<file path="config.mk">
export PLATFORM = asap7
export DESIGN_NAME = mul_share_arb
export DESIGN_NICKNAME = d
export VERILOG_FILES = /design/src/rtl/alu_pkg.sv /design/src/rtl/mul.sv /design/src/rtl/mul_share_arb.sv
export SDC_FILE = /design/constraint.sdc
export NUM_CORES = 1
export LEC_CHECK = 0
export ABC_AREA = 1
export BUFFER_PORTS_ARGS = -buffer_cell BUFx2_ASAP7_75t_R
export CAP_MARGIN = 5
export CELL_PAD_IN_SITES_DETAIL_PLACEMENT = 0
export CELL_PAD_IN_SITES_GLOBAL_PLACEMENT = 1
export CORE_MARGIN = 1.2
export CORE_UTILIZATION = 40
export CORNER = BC
export CTS_BUF_LIST = BUFx4_ASAP7_75t_R
export DETAILED_ROUTE_END_ITERATION = 12
export GPL_TIMING_DRIVEN = 0
export PLACE_DENSITY_LB_ADDON = 0.1
export SETUP_SLACK_MARGIN = 15.0
export SLEW_MARGIN = 5
export SYNTH_ARGS = -nofsm -noshare
export SYNTH_HDL_FRONTEND = slang
export SYNTH_HIERARCHICAL = 1
export SYNTH_MINIMUM_KEEP_SIZE = 0
export SYNTH_SLANG_ARGS = --single-unit
</file>
<file path="constraint.sdc">
# times in ps, capacitances in fF
create_clock -name clk -period 420 [get_ports clk]
set_clock_uncertainty 5 [all_clocks]
set_input_delay 84 -clock clk [delete_from_list [all_inputs] [get_ports clk]]
set_output_delay 84 -clock clk [all_outputs]
set_load 0.5 [all_outputs]
</file>
<file path="src/rtl/alu_pkg.sv">
// Shared definitions for the ALU front-end: FSM encoding, default widths
// and the round-robin winner picker.
package alu_pkg;

  typedef enum logic [1:0] {
    IDLE = 2'd0,
    MUL  = 2'd1,
    RESP = 2'd2
  } state_t;

  localparam int unsigned DEF_W  = 3;
  localparam int unsigned DEF_PW = 4;
  localparam int unsigned MAXN   = 8;

  // Unused upper bits of valid are zero, so scanning mod MAXN from ptr (< N)
  // visits requesters in the same order as scanning mod N.
  function automatic logic [2:0] rr_pick(input logic [MAXN-1:0] valid,
                                         input logic [2:0]      ptr);
    logic [2:0] idx;
    logic       found;
    rr_pick = '0;
    found   = 1'b0;
    for (int unsigned k = 0; k < MAXN; k++) begin
      idx = ptr + 3'(k);
      if (!found && valid[idx]) begin
        rr_pick = idx;
        found   = 1'b1;
      end
    end
  endfunction

endpackage

</file>
<file path="src/rtl/mul.sv">
// Combinational unsigned multiplier; product truncated to PW bits.
module mul
  import alu_pkg::*;
#(
  parameter int W  = DEF_W,
  parameter int PW = DEF_PW
) (
  input  logic [W-1:0]  A,
  input  logic [W-1:0]  B,
  output logic [PW-1:0] out
);

  logic [2*W-1:0] full;

  always_comb begin
    full = A * B;
    out  = PW'(full);
  end

endmodule

</file>
<file path="src/rtl/mul_share_arb.sv">
// Round-robin arbiter time-sharing one multiplier between N requesters,
// with registered operands and a backpressure-held tagged response.
module mul_share_arb
  import alu_pkg::*;
#(
  parameter int N   = 4,
  parameter int W   = DEF_W,
  parameter int PW  = DEF_PW,
  parameter int IDW = 2
) (
  input  logic           clk,
  input  logic           rst,
  input  logic [N-1:0]   req_valid,
  input  logic [N*W-1:0] req_a,
  input  logic [N*W-1:0] req_b,
  output logic [N-1:0]   req_ready,
  output logic           rsp_valid,
  output logic [IDW-1:0] rsp_id,
  output logic [PW-1:0]  rsp_data,
  input  logic           rsp_ready,
  output logic           busy
);

  state_t          state, state_n;
  logic [IDW-1:0]  rr_ptr, id_q, win;
  logic [W-1:0]    a_q, b_q;
  logic [PW-1:0]   prod;
  logic [MAXN-1:0] valid_ext;
  logic            grant;

  mul #(.W(W), .PW(PW)) u_mul (
    .A  (a_q),
    .B  (b_q),
    .out(prod)
  );

  always_comb begin
    valid_ext          = '0;
    valid_ext[N-1:0]   = req_valid;
    win                = IDW'(rr_pick(valid_ext, 3'(rr_ptr)));
    grant              = (state == IDLE) && !rst && (|req_valid);
    req_ready          = '0;
    if (grant) req_ready = N'(1) << win;
    busy               = (state != IDLE);

    state_n = state;
    case (state)
      IDLE:    if (grant) state_n = MUL;
      MUL:     state_n = RESP;
      RESP:    if (rsp_ready) state_n = IDLE;
      default: state_n = IDLE;
    endcase
  end

  always_ff @(posedge clk or posedge rst) begin
    if (rst) begin
      state     <= IDLE;
      rr_ptr    <= '0;
      id_q      <= '0;
      a_q       <= '0;
      b_q       <= '0;
      rsp_valid <= 1'b0;
      rsp_id    <= '0;
      rsp_data  <= '0;
    end else begin
      state <= state_n;
      case (state)
        IDLE: if (grant) begin
          a_q    <= req_a[int'(win)*W +: W];
          b_q    <= req_b[int'(win)*W +: W];
          id_q   <= win;
          rr_ptr <= (win == IDW'(N-1)) ? '0 : win + 1'b1;
        end
        MUL: begin
          rsp_data  <= prod;
          rsp_id    <= id_q;
          rsp_valid <= 1'b1;
        end
        RESP: if (rsp_ready) rsp_valid <= 1'b0;
        default: ;
      endcase
    end
  end

endmodule

</file>
=== After elaboration in Yosys (flattened, before gate mapping) ===
Cells that the tools add are included.

* Input bits: 31
* Bits in registers: 19
* Output and inout port bits: 12
* Word-level logic and storage cells: 96

* Eq/ne operators: 5
* Add/subtract/negate cells: 8
* $mul: 2
* Multiplexer cells: 38
* Reduce and logical (&&, ||, !) cells: 24
* Shifts and indexed selects: 3
* Magnitude comparators: 8

{| class="wikitable"
|+ Operator list
! cell !! number
|-
| $shiftx A12 B32 Y3 || 1
|-
| $lt A3 B4 Y1 const B || 7
|-
| $mux W2 || 11
|-
| $bmux W1 S3 || 7
|-
| $mux W1 || 16
|-
| $add A2 B3 Y3 const B || 4
|-
| $shiftx A12 B5 Y3 || 1
|-
| $logic_and A1 B1 Y1 || 9
|-
| $logic_not A1 Y1 || 8
|-
| $add A2 B2 Y3 const B || 2
|-
| $pmux W2 S3 || 1
|-
| $reduce_and A2 Y1 || 3
|-
| $eq A2 B2 Y1 const B || 2
|-
| $lt A2 B4 Y1 const B || 1
|-
| $mul A2 B2 Y4 const B || 1
|-
| $mul A3 B3 Y4 || 1
|-
| $mux W4 || 1
|-
| $ne A2 B2 Y1 const B || 2
|-
| $reduce_bool A2 Y1 || 2
|-
| $reduce_or A4 Y1 || 1
|-
| $shl A1 B2 Y4 const A || 1
|-
| $add A2 B1 Y3 const B || 1
|-
| $add A2 B1 Y2 const B || 1
|-
| $bmux W1 S2 || 1
|-
| 3 further kinds || 3
|}

=== Longest topological paths before layout ===
Gate-level depths: netlist of the first run.

* Depth in word-level cells: 26
* Mapped depth: 14
* Mapped depth without buffers: 14

=== By module ===
Netlist of the first run, hierarchy kept.

{| class="wikitable"
|+ By module, submodules not included
! module !! area an instance (um^2) !! cells each !! instances !! sequential area each (um^2)
|-
| mul_share_arb || 25.150 || 205 || 1 || 7.203
|-
| mul || 4.024 || 34 || 1 || 0.000
|}

=== Least setup slack after synthesis of the first run ===
Ideal clock, no wire load.

* Path type: input port to output port
* From: in req_valid[1]
* To: out req_ready[0]
* Stages: 11
* Arrival: 261.0 ps
* Required time: 331.0 ps
* Path buffers: 0
* Slack: 70.0 ps
* Cell sequence: NAND2x1 > NAND2x2 > NAND2x2 > NAND2x2 > AOI21x1 > NAND2x1 > NOR3x1 > NAND2x2 > NAND2x2 > NOR2x2 > AND2x2

* Longest elaborated chain between the ends: 26
* Elaborated cells between the ends (all ways): 49
* Those cells by class: shift (1); mux (32); reduce/logical (16)

{| class="wikitable"
|+ Ends and longest elaborated chain
! item !! line !! source
|-
| start: declaration || mul_share_arb.sv:13 || <nowiki>input logic [N-1:0] req_valid,</nowiki>
|-
| $bmux W1 S2 || alu_pkg.sv:25 || <nowiki>if (!found && valid[idx]) begin</nowiki>
|-
| $mux W1 (not written as such) || alu_pkg.sv:25 ||
|-
| $mux W1 || alu_pkg.sv:25 ||
|-
| $logic_not A1 Y1 || alu_pkg.sv:25 ||
|-
| $logic_and A1 B1 Y1 || alu_pkg.sv:25 ||
|-
| $mux W1 || alu_pkg.sv:25 ||
|-
| $logic_not A1 Y1 || alu_pkg.sv:25 ||
|-
| $logic_and A1 B1 Y1 || alu_pkg.sv:25 ||
|-
| [... 10 more ...] || -- ||
|-
| $logic_not A1 Y1 || alu_pkg.sv:25 ||
|-
| $logic_and A1 B1 Y1 || alu_pkg.sv:25 ||
|-
| $mux W1 || alu_pkg.sv:25 ||
|-
| $logic_not A1 Y1 || alu_pkg.sv:25 ||
|-
| $logic_and A1 B1 Y1 || alu_pkg.sv:25 ||
|-
| $mux W2 || alu_pkg.sv:25 ||
|-
| $shl A1 B2 Y4 || mul_share_arb.sv:43 || <nowiki>if (grant) req_ready = N'(1) << win;</nowiki>
|-
| $mux W4 * || mul_share_arb.sv:43 ||
|-
| end: declaration || mul_share_arb.sv:16 || <nowiki>output logic [N-1:0] req_ready,</nowiki>
|}

Mark *: on every way between the ends. The rest lies on a longest branch, timed or not. The select of a mux whose other input is x is not followed.

=== Final worst setup path of the first run ===
* From: reg rr_ptr[0]
* To: out req_ready[2]

* Longest elaborated chain between the ends: 26
* Elaborated cells between the ends (all ways): 54
* Those cells by class: add/sub (7); shift (1); mux (32); reduce/logical (14)

{| class="wikitable"
|+ Ends and longest elaborated chain
! item !! line !! source
|-
| start: declaration || mul_share_arb.sv:25 || <nowiki>logic [IDW-1:0] rr_ptr, id_q, win;</nowiki>
|-
| start signal: assignment || mul_share_arb.sv:72 || <nowiki>rr_ptr <= (win == IDW'(N-1)) ? '0 : win + 1'b1;</nowiki>
|-
| parallel branches: the longest is 23 deep, another holds $add A2 B1 Y3 || -- ||
|-
| $mux W2 * || alu_pkg.sv:25 ||
|-
| $shl A1 B2 Y4 * || mul_share_arb.sv:43 ||
|-
| $mux W4 * || mul_share_arb.sv:43 ||
|}

Every way passes the cells marked *. The select of a mux whose other input is x is not followed.

==> metrics list, run 1 <==
- The share of the Yosys chip area taken by registers is 24.69%.
* Horizontal extent of the die: 10.94 µm
- Global routing's busiest layer: M2
- Yosys top cell area share: 24.69%
* Maximum ir drop on the vdd rail: 5.166 mV
* Final HPWL DP: 435.6 µm
- CTS clock-pin slew for the worst setup and hold paths: 17 ps
* Cts bufs inserted: 3
- Number of levels in the clock H-tree: 1
* Number of antenna cells inserted: 0
- GR Layer Usage M4: 1.653%
- Cell taking the most area after synthesis: DFFASRHQNx1_ASAP7_75t_R
* Number of hold violations in the final report: 0
* Top achievable clock speed: 2550 MHz
- Synthesis-stage register bit count: 19
- Die Footprint: 119.7 µm²
* Worst slew margin relative to its limit: 64.37%
* Master cell of the clock root buffer: BUFx4_ASAP7_75t_R
- Status: complete, no violations
- Synth Area per Inst: 0.1221 µm²
- Path category of the worst min-delay check: flip-flop to flip-flop
- After detailed routing, the average wire length per cell comes to 1.357 µm.
* Via count of the first global-routing pass: 2041
- Post-synthesis cell area: 29.18 µm²
* Final max-slew violation count: 0
* Library cell contributing the largest single delay on the critical path: DFFASRHQNx1_ASAP7_75t_R
* Slowest Stage Delay on Critical Path: 56 ps
* Kind of capture point of the worst setup path: primary output
- DRC violation count after routing: 0
* Total core area: 70.96 µm²
- For this run, global-route usage on M3 was measured as 10.42%.
- Ranked by total cell area, the synthesized netlist is headed by DFFASRHQNx1_ASAP7_75t_R (25%), AOI21x1_ASAP7_75t_R (10%), OAI21x1_ASAP7_75t_R (10%).
- After detailed routing, the number of vias per cell comes to 5.419.
* Cell-by-cell trace of the critical path: BUFx6f -> AND2x2 -> OAI21x1 -> NAND2x2 -> AOI21x1 -> NAND2x1 -> NOR3x1 -> AOI21x1 -> NOR2x1 -> AND2x2 -> BUFx2
- The count of buffers added on input and output ports is 42.
- Sink Count: 19
- Count of TritonRoute iterations in the first routing pass: 2
- Routed wire length: 509 µm
- M2 usage in global routing: 12.74%
- Site Rows: 31
- Area growth from synthesis to final layout: 23.74%
- First-pass GRT wire length: 892 µm
- In the final layout, the share of cells above drive strength 1 is 32.91%.
- RSZ-0062 raised after global routing: no
- For this run, the post-layout net count is 346.
* Setup_tns: 0 ps
- In this run the static leakage power is 19.47 nW.
- Setup violations remaining at the end of the flow were counted as 0.
- Critical path fanouts, max: 10
- Pin placement for this block handled 43 I/O pins.
- Number of cells in the design after placement: 361
- For this block, the initial DRC count from the detailed router was 26.
- Total global routing overflow: 0
- Across all layers, the routed design uses 2032 vias.
- Post-route minimum period: 392.2 ps
- Synthesis produced 239 cells.
- Die Span Y: 10.94 µm
- In the synthesized netlist the dominant register cell turns out to be DFFASRHQNx1_ASAP7_75t_R.
* Crit path kind: flip-flop to primary output
- The synthesized netlist contains 25 unique library cells.
- The finished layout holds 375 standard cells, fillers aside.
- Pwr/cell area: 25610 nW/µm²
- After filler insertion, the fill cell instance count of the layout stands at 429.
* Maximum clock path buffer count: 2
* Clock tree from TritonCTS: done
* DP Worst Slack: 21.79 ps
- Post-route fraction of the period consumed by the critical path: 93.38%
* Antenna-violating nets left: 0
- At the end of routability-driven placement, the weighted congestion stood at 0.5109.
* Nature of the critical path startpoint: flip-flop
- Global routing used 5.520% of the available tracks across all layers.
- Least-Margin Pin Slew: 114.0 ps
- Worst setup margin: 27.81 ps
* Number of warnings printed during yosys synthesis: 33
- Insertion delay of the later-clocked pin in the worst-skew pair: 39 ps
* Max-cap viol count: 0
* Worst path arrival time: 303 ps
* Synth async-reset ratio: 100.0%
- The design draws 0.0009244 W.
- Entering global routing, the biggest net connects 20 pins.
- For this configuration, the core starts out at a cell density of 41.11%.
* Critical path required time: 331 ps
-- state kept, by name, indices dropped and copies added, names as in the netlist --
| signal | flops |
|---|---|
| rsp_data | 4 |
| state | 2 |
| id_q | 2 |
| a_q | 3 |
| rsp_id | 2 |
| b_q | 3 |
| rr_ptr | 2 |
| rsp_valid | 1 |
-- layout by cell type, fill, tap and decap left out --
cell type / n
BUFx2_ASAP7_75t_R: 45
INVx1_ASAP7_75t_R: 38
NOR2x1_ASAP7_75t_R: 26
OAI21x1_ASAP7_75t_R: 25
AOI21x1_ASAP7_75t_R: 25
NAND2x1_ASAP7_75t_R: 23
DFFASRHQNx1_ASAP7_75t_R: 19
TIEHIx1_ASAP7_75t_R: 19
NAND3x1_ASAP7_75t_R: 15
NAND2x2_ASAP7_75t_R: 14
BUFx3_ASAP7_75t_R: 12
AO21x1_ASAP7_75t_R: 11
AND2x2_ASAP7_75t_R: 10
OA21x2_ASAP7_75t_R: 4
INVx2_ASAP7_75t_R: 4
NOR2x2_ASAP7_75t_R: 4
BUFx6f_ASAP7_75t_R: 3
BUFx4_ASAP7_75t_R: 3
AOI22x1_ASAP7_75t_R: 2
XOR2x1_ASAP7_75t_R: 2
NOR3x1_ASAP7_75t_R: 2
XOR2x2_ASAP7_75t_R: 2
INVx3_ASAP7_75t_R: 1
AND2x4_ASAP7_75t_R: 1
AND3x1_ASAP7_75t_R: 1
OR4x1_ASAP7_75t_R: 1
FAx1_ASAP7_75t_R: 1
-- what timing repair did --
action | 4_1_cts | 5_1_grt
resized for setup | 0 | 2
pin swaps | 2 | 2
endpoints found under the setup margin | 3 | 4
endpoints found under the hold margin | 0 | 0
hold buffers | 0 | 0
setup buffers | 3 | 7
-- cell usage after synthesis, types with 5 or more instances --
cell type,number
INVx1_ASAP7_75t_R,38
NOR2x1_ASAP7_75t_R,26
AOI21x1_ASAP7_75t_R,25
OAI21x1_ASAP7_75t_R,25
NAND2x1_ASAP7_75t_R,23
DFFASRHQNx1_ASAP7_75t_R,19
NAND3x1_ASAP7_75t_R,15
NAND2x2_ASAP7_75t_R,14
AO21x1_ASAP7_75t_R,11
AND2x2_ASAP7_75t_R,10
BUFx2_ASAP7_75t_R,5
-- layout make-up --
cell class / instances / area (µm²) / area share [%]
Sequential cell: 19 / 7.203 / 19.95
Inverter: 42 / 1.910 / 5.291
Multi-Input combinational cell: 169 / 19.22 / 53.23
Tie cell: 19 / 0.8311 / 2.302
Tap cell: 62 / 1.808 / 5.008
Clock inverter: 1 / 0.05832 / 0.1616
Clock buffer: 3 / 0.3062 / 0.8481
Timing Repair Buffer: 52 / 3.937 / 10.90
Buffer: 8 / 0.8311 / 2.302
-- through the flow --
step | util, % | cell area, µm² | hold slack [ps]
2_1_floorplan | - | 29.96 | 32.13
3_3_place_gp | 49.09 | 34.83 | 33.53
3_5_place_dp | 49.09 | 34.83 | 33.68
4_1_cts | 49.97 | 35.46 | 33.84
5_1_grt | 50.87 | 36.10 | 36.19
6_report | 50.87 | 36.10 | 33.71
-- where the power goes --
group	switching (W)	internal, W
combinational	0.000454	0.000293
clock	0.0000221	0.0000180
sequential	0.0000220	0.000115
-- per-layer routing --
metal / up-vias / wire length [µm] / part of all wire, %
M1: 878 / - / -
M2: 1068 / 209 / 41
M3: 67 / 242 / 48
M4: 19 / 34 / 6.7
M5: 0 / 22 / 4.3
M6: 0 / 0 / 0
M7: - / 0 / 0
-- critical path: cells and delay by family (launching register included) --
family	cells	cell delay, ps
AOI/OAI and AO/OA	3	57
DFF	1	56
and+or+nand+nor	6	111
buffers and inverters	2	37
-- path summary, 6_finish.rpt --
path                            cells after the start      endpoint  slack, ps       from
worst max-delay path                               11  req_ready[2]         28  rr_ptr[0]
worst min-delay path                                1     rsp_valid         34  rsp_valid
worst max register to register                     13        b_q[1]        128  rr_ptr[0]
worst min register to register                      1     rsp_valid         34  rsp_valid
max in group asynchronous                           2        b_q[0]        323        rst
min in group asynchronous                           2      state[1]         67        rst
-- cells by family after synthesis --
| group | Yosys count | synth area share, % |
|---|---|---|
| simple gates | 97 | 37.18 |
| compound gates | 67 | 25.69 |
| buf+inv | 50 | 9.295 |
| flops | 19 | 24.69 |
| xor+xnor | 4 | 2.299 |
| fa+ha+maj | 1 | 0.6997 |
| other cells | 1 | 0.1499 |
Note: power is estimated with default switching activity, not from simulation.
==> inputs of run 2 (changes only) <==
--- a/config.mk
+++ b/config.mk
@@ -15,8 +15,7 @@
 export CORNER = BC
 export CTS_BUF_LIST = BUFx4_ASAP7_75t_R
 export DETAILED_ROUTE_END_ITERATION = 12
-export GPL_TIMING_DRIVEN = 0
-export PLACE_DENSITY_LB_ADDON = 0.1
+export PLACE_DENSITY = 0.81
 export SETUP_SLACK_MARGIN = 15.0
 export SLEW_MARGIN = 5
 export SYNTH_ARGS = -nofsm -noshare
==> constraint.sdc (replaced) <==
# times in ps, capacitances in fF
create_clock -name clk -period 410 [get_ports clk]
set_clock_uncertainty 5 [all_clocks]
set_input_delay 82 -clock clk [delete_from_list [all_inputs] [get_ports clk]]
set_output_delay 82 -clock clk [all_outputs]
set_load 0.5 [all_outputs]
==> metrics list, run 2 (synthesis gave the netlist of run 1 again) <==
- DRC violation count after routing: 0
- Post-route cell area: 35.72 µm²
* Most flops, register: rsp_data
- Post-route fraction of the period consumed by the critical path: 93.98%
- Average wire per standard cell: 1.325 µm
* Site Rows: 31
- Area growth from synthesis to final layout: 22.44%
- Master cell of the clock root buffer: BUFx4_ASAP7_75t_R
* Fraction of power spent switching nets: 54.67%
- For this configuration, the core starts out at a cell density of 41.11%.
- Worst hold start: rsp_valid
- The worst register-to-register path has a depth of 14.
* Cell count of the worst hold path: 1
* Buf/Inv on CP: 2
* Die Footprint: 119.7 µm²
- The detailed router finished its first iteration with 25 violations.
- Crit path kind: flip-flop to primary output
- Sink Count: 19
- The placed instances occupy a cell area of 34.47 µm².
- Number of nets in the layout: 343
- During placement, the flow inserted port buffers numbering 42.
* Maximum ir drop on the vdd rail: 4.622 mV
- The tightest min-delay check is of the flip-flop to flip-flop type.
- Setup violations remaining at the end of the flow were counted as 0.
- In this run the power density over the cells is 25890 nW/µm².
* Critical Path Most Common Cell: NAND2x2_ASAP7_75t_R
- Total core area: 70.96 µm²
* Total global routing overflow: 0
- Least-Margin Pin Slew: 110.5 ps
* Die Span Y: 10.94 µm
- Registers are responsible for 15.2% of the overall power.
* Final HPWL DP: 422.2 µm
- TritonCTS built the clock tree.
* Number of flip-flops in the largest register: 4
- The worst register-to-register path begins at rr_ptr[0].
* Setup_tns: 0 ps
- At the end of routability-driven placement, the weighted congestion stood at 0.5085.
- Wire length the detailed router placed on M2: 211 µm
- Number of hold violations in the final report: 0
- Cell-internal power: 0.0004192 W
* Count of TritonRoute iterations in the first routing pass: 2
- Data on the critical path arrives at its endpoint at 298 ps.
* Dominant delay contributor by cell family on the critical path: simple AND/OR/NAND/NOR gates
- The longest clock path from root to sink contains 2 buffers.
- The critical path goes through BUFx3 -> AND2x2 -> OAI21x1 -> NAND2x2 -> AOI21x1 -> NAND2x1 -> NOR3x1 -> NAND2x2 -> NAND2x2 -> NOR2x1 -> AND2x2 -> BUFx2.
- The library cell used most frequently in the layout, excluding fill and tap cells, is BUFx2_ASAP7_75t_R.
- Number of vias per cell: 5.530
* Final max-slew violation count: 0
- Antenna-violating nets left: 0
- Setup slack of the worst register-to-register path: 105 ps
- Cts bufs inserted: 3
- The tool flagged a number of max-cap violations equal to 0.
- In this run the worst path has a maximum fanout of 6.
- The via count of the first global-routing pass is 1905.
* M3 wire len: 208 µm
* RSZ-0062 raised after global routing: no
- Most used cells in the layout excluding fill and tap cells: BUFx2_ASAP7_75t_R (42), INVx1_ASAP7_75t_R (37), NOR2x1_ASAP7_75t_R (26)
- Counting the fill cells in the layout gives 391.
- Data on the critical path is required at its endpoint by 323 ps.
* Kind of capture point of the worst setup path: primary output
* Biggest registers after layout: rsp_data (4), a_q (3), b_q (3)
- Layout cell share with drive strength beyond 1: 32.58%
- GRT Total Usage: 5.173%
- Clock-pin slew was measured on the worst setup and hold paths at 16 ps.
* Hold-fix buffer count after cts: 0
- Clock power frac: 4.3%
- On the worst path, the slowest cell contributes a delay of 56 ps.
* Count of boundary I/O pins: 43
- Summed over all layers, the routed wires come to 493 µm.
- Maximum number of pins on one net before global-route repair: 20
* Final core area utilization: 50.34%
* Status: complete, no violations
- Horizontal extent of the die: 10.94 µm
* Worst slew margin relative to its limit: 65.46%
- Worst Hold Endpoint: rsp_valid
- The analysis attributes to net switching a power of 0.0005056 W.
* Insertion delay of the later-clocked pin in the worst-skew pair: 38 ps
* Number of antenna cells inserted: 0
- Top achievable clock speed: 2595 MHz
- Power consumption: 0.0009249 W
* Reg-to-reg endpoint: a_q[1]
- The worst setup path is launched from a flip-flop.
- Wire segments on M4 add up to 61 µm in the final route.
* Library cell contributing the largest single delay on the critical path: DFFASRHQNx1_ASAP7_75t_R
- Combinational logic burns 80.4% of the power.
- The smallest clock period supported by the final layout is computed as 385.3 ps.
* Count of vias placed by the detailed router: 2057
* First-pass GRT wire length: 845 µm
- Number of levels in the clock H-tree: 1
- Leak Pwr: 19.34 nW
## run 2: changes by cell type in the layout (fill, tap and decap cells not counted), sizes merged
cell  previous run  this run
BUF             63        60
## run 2: power groups by stage
stage               logic, W  clock network, W  registers (W)
floorplan           0.000635                 0       0.000143
global placement    0.000702                 0       0.000148
detailed placement  0.000702                 0       0.000148
CTS                 0.000733         0.0000408       0.000141
global route        0.000783         0.0000430       0.000143
finish              0.000744         0.0000399       0.000141
## run 2: final cells by class
| cell class | instances | area, µm² | area share [%] |
|---|---|---|---|
| Multi-Input combinational cell | 169 | 19.22 | 53.80 |
| Sequential cell | 19 | 7.203 | 20.16 |
| Timing Repair Buffer | 57 | 4.374 | 12.24 |
| Inverter | 42 | 1.925 | 5.388 |
| Tap cell | 62 | 1.808 | 5.061 |
| Tie cell | 19 | 0.8311 | 2.327 |
| Clock buffer | 3 | 0.3062 | 0.8571 |
| Clock inverter | 1 | 0.05832 | 0.1633 |
## run 2: metrics by stage
step	instances	hold WS [ps]	setup WS, ps
after global routing	372	35.48	15.58
after global placement	358	33.52	30.13
after detailed placement	358	33.90	31.75
after floorplan	257	32.13	63.97
after CTS	367	34.05	22.23
final	372	33.60	24.70
## run 2: metal layers
layer	share of wire (%)	track usage (%)
M7	0	0
M6	0	0
M5	2.4	1.199
M4	12	3.142
M3	42	8.720
M2	43	12.44
## run 2: worst max path at each step
stage / cells past startpoint / startpoint / slack (ps) / end
3_5_place_dp: 12 / req_valid[3] / 32 / req_ready[2]
5_1_grt: 12 / rr_ptr[0] / 16 / req_ready[2]
3_3_place_gp: 12 / req_valid[3] / 30 / req_ready[2]
4_1_cts: 12 / rr_ptr[0] / 22 / req_ready[0]
2_1_floorplan: 11 / req_valid[1] / 64 / req_ready[0]
6_report: 12 / rr_ptr[0] / 25 / req_ready[2]
## run 2: what timing repair did
| action | CTS | global route |
|---|---|---|
| gates resized for setup | 0 | 1 |
| setup endpoints to repair | 4 | 2 |
| pin swaps | 1 | 9 |
| setup buffers | 5 | 5 |
==> inputs of run 3 (changes only) <==
--- a/config.mk
+++ b/config.mk
@@ -6,7 +6,7 @@
 export NUM_CORES = 1
 export LEC_CHECK = 0
 export ABC_AREA = 1
-export BUFFER_PORTS_ARGS = -buffer_cell BUFx2_ASAP7_75t_R
+export BUFFER_PORTS_ARGS = -buffer_cell BUFx4_ASAP7_75t_R
 export CAP_MARGIN = 5
 export CELL_PAD_IN_SITES_DETAIL_PLACEMENT = 0
 export CELL_PAD_IN_SITES_GLOBAL_PLACEMENT = 1
==> metrics list, run 3 (synthesis gave the netlist of run 1 again) <==
* Status: complete, no violations
* Critical Path Most Common Cell: NAND2x2_ASAP7_75t_R
- Port buffering added 42 buffers.
- After detailed routing, the number of remaining DRC violations is 0.
* Cell-by-cell trace of the critical path: BUFx3 -> XOR2x1 -> OAI21x1 -> NAND2x2 -> AOI21x1 -> NAND2x1 -> NOR3x1 -> NAND2x2 -> NAND2x2 -> NOR2x2 -> AND2x2 -> BUFx4
- Post-route minimum period: 386.4 ps
- Average wire per standard cell: 1.353 µm
* Area growth from synthesis to final layout: 29.63%
* Most common cell after layout, fill and taps aside: BUFx4_ASAP7_75t_R
* Library cell contributing the largest single delay on the critical path: DFFASRHQNx1_ASAP7_75t_R
- 43 I/O pins were placed.
* GRT Total Usage: 5.515%
- At the end of the flow the core is filled with cells to 53.30%.
- Maximum ir drop on the vdd rail: 4.308 mV
- The floorplan step defined a die boundary enclosing 119.7 µm².
* Number of flip-flops in the largest register: 4
- Buffers inserted during clock tree synthesis total 3.
- Using the TritonRoute via totals, the vias-per-cell ratio works out to 5.416.
- In the detailed route, the total length drawn on M3 is 238 µm.
* DP Worst Slack: 36.50 ps
- Summed over all layers, the global routing overflow is 0.
- Starting Density: 41.11%
* Horizontal extent of the die: 10.94 µm
- Detail Route M4 WL: 55 µm
- The path class of the tightest hold or removal check is flip-flop to flip-flop.
- Slowest Stage Delay on Critical Path: 45 ps
- Final max-slew violation count: 0
- Initial drt markers: 19
* Pwr/cell area: 25840 nW/µm²
- Insertion delay of the later-clocked pin in the worst-skew pair: 39 ps
- 0 antenna diodes ended up in the layout.
- Routed wire length: 514 µm
- First-pass GRT wire length: 901 µm
- Leak Pwr: 21.46 nW
* Number of failing setup endpoints in the final timing report: 0
- Summed over all nets, the half-perimeter wirelength after detailed placement is 440.3 µm.
- Data arrives at the worst endpoint at 299 ps.
- Nature of the critical path startpoint: flip-flop
- Number of nets in the layout: 351
- Clock-pin slew was measured on the worst setup and hold paths at 17 ps.
- At the end of routability-driven placement, the weighted congestion stood at 0.5183.
* Maximum number of pins on one net before global-route repair: 20
- Timing would allow up to 2588 MHz.
- Setup_tns: 0 ps
- Max-cap viol count: 0
* Number of cells in the design after placement: 361
- The library cells used most frequently in the layout, excluding fill and tap cells, are BUFx4_ASAP7_75t_R (45), INVx1_ASAP7_75t_R (38), NOR2x1_ASAP7_75t_R (26).
- Setup slack on the critical path of the routed design comes to 23.57 ps.
- In the final routing, the length of wire on M2 measures 211 µm.
* Site Rows: 31
* Critical path fanouts, max: 4
- Master cell of the clock root buffer: BUFx4_ASAP7_75t_R
* Number of standard cells in the layout, taps in and fillers out: 380
- The region available for standard cell placement spans 70.96 µm².
* Sink Count: 19
- Cell area after placement: 35.95 µm²
- Layout cell share with drive strength beyond 1: 34.28%
* Dominant delay contributor by cell family on the critical path: simple AND/OR/NAND/NOR gates
* Count of vias placed by the detailed router: 2058
- Via count of the first global-routing pass: 1976
* Maximum clock path buffer count: 2
- Data on the critical path is required at its endpoint by 323 ps.
- Biggest registers after layout: rsp_data (4), a_q (3), b_q (3)
* Buf/Inv on CP: 2
- After layout, the worst path uses 94.25% of the clock period.
* Count of TritonRoute iterations in the first routing pass: 2
* Most flops, register: rsp_data
- Worst slew margin relative to its limit: 65.10%
* Die Span Y: 10.94 µm
* Hold-fix buffer count after cts: 0
- Number of hold violations in the final report: 0
* Antenna-violating nets left: 0
* Least-Margin Pin Slew: 111.7 ps
- Post-route cell area: 37.82 µm²
- TritonCTS built the clock tree.
- Setup repair after global routing left no endpoint under its margin.
- Number of levels in the clock H-tree: 1
* Filler instances: 389
* Kind of capture point of the worst setup path: primary output
- Crit path kind: flip-flop to primary output
[run 3: final cells by class]
type	instances	area [µm²]	share of cell area [%]
clock buffer	3	0.3062	0.8096
tap	62	1.808	4.780
inverter	42	1.925	5.089
clock inverter	1	0.05832	0.1542
timing repair buffer	65	6.357	16.81
multi-input combinational	169	19.33	51.12
tie	19	0.8311	2.197
sequential	19	7.203	19.04
[run 3: stage by stage]
step / hold slack [ps] / power [W]
finish: 33.92 / 0.0009774
global route: 35.41 / 0.001024
CTS: 34.19 / 0.0009363
detailed placement: 34.02 / 0.0008815
global placement: 33.56 / 0.0008802
floorplan: 32.13 / 0.0007777
[run 3: power by group]
part / internal (W) / total [W] / switching, W
Sequential: 0.000118 / 0.000139 / 0.0000210
Combinational: 0.000328 / 0.000798 / 0.000470
Clock: 0.0000184 / 0.0000404 / 0.0000220
[run 3: final timing paths]
| path | startpoint | endpoint | slack [ps] | depth (start not counted) |
|---|---|---|---|---|
| worst max-delay path | rr_ptr[0] | req_ready[0] | 24 | 12 |
| worst min register to register | rsp_valid | rsp_valid | 34 | 1 |
| worst max register to register | rr_ptr[0] | a_q[2] | 109 | 14 |
| min in group asynchronous | rst | rsp_valid | 69 | 2 |
| worst min-delay path | rsp_valid | rsp_valid | 34 | 1 |
| max in group asynchronous | rst | b_q[1] | 311 | 2 |
[run 3: per-layer routing]
metal,GRT usage (%),up-vias,share of wire (%)
M7,0,-,0
M6,0,0,0
M5,0.9250,0,1.8
M4,2.778,9,11
M3,10.32,74,46
M2,12.87,1087,41
M1,-,888,-
[run 3: repair_timing]
action                     in CTS  in global routing
setup buffers                   3                 12
gates cloned                    0                  0
pin swaps                       1                  7
gates resized for setup         1                  3
setup endpoints to repair       4                  4
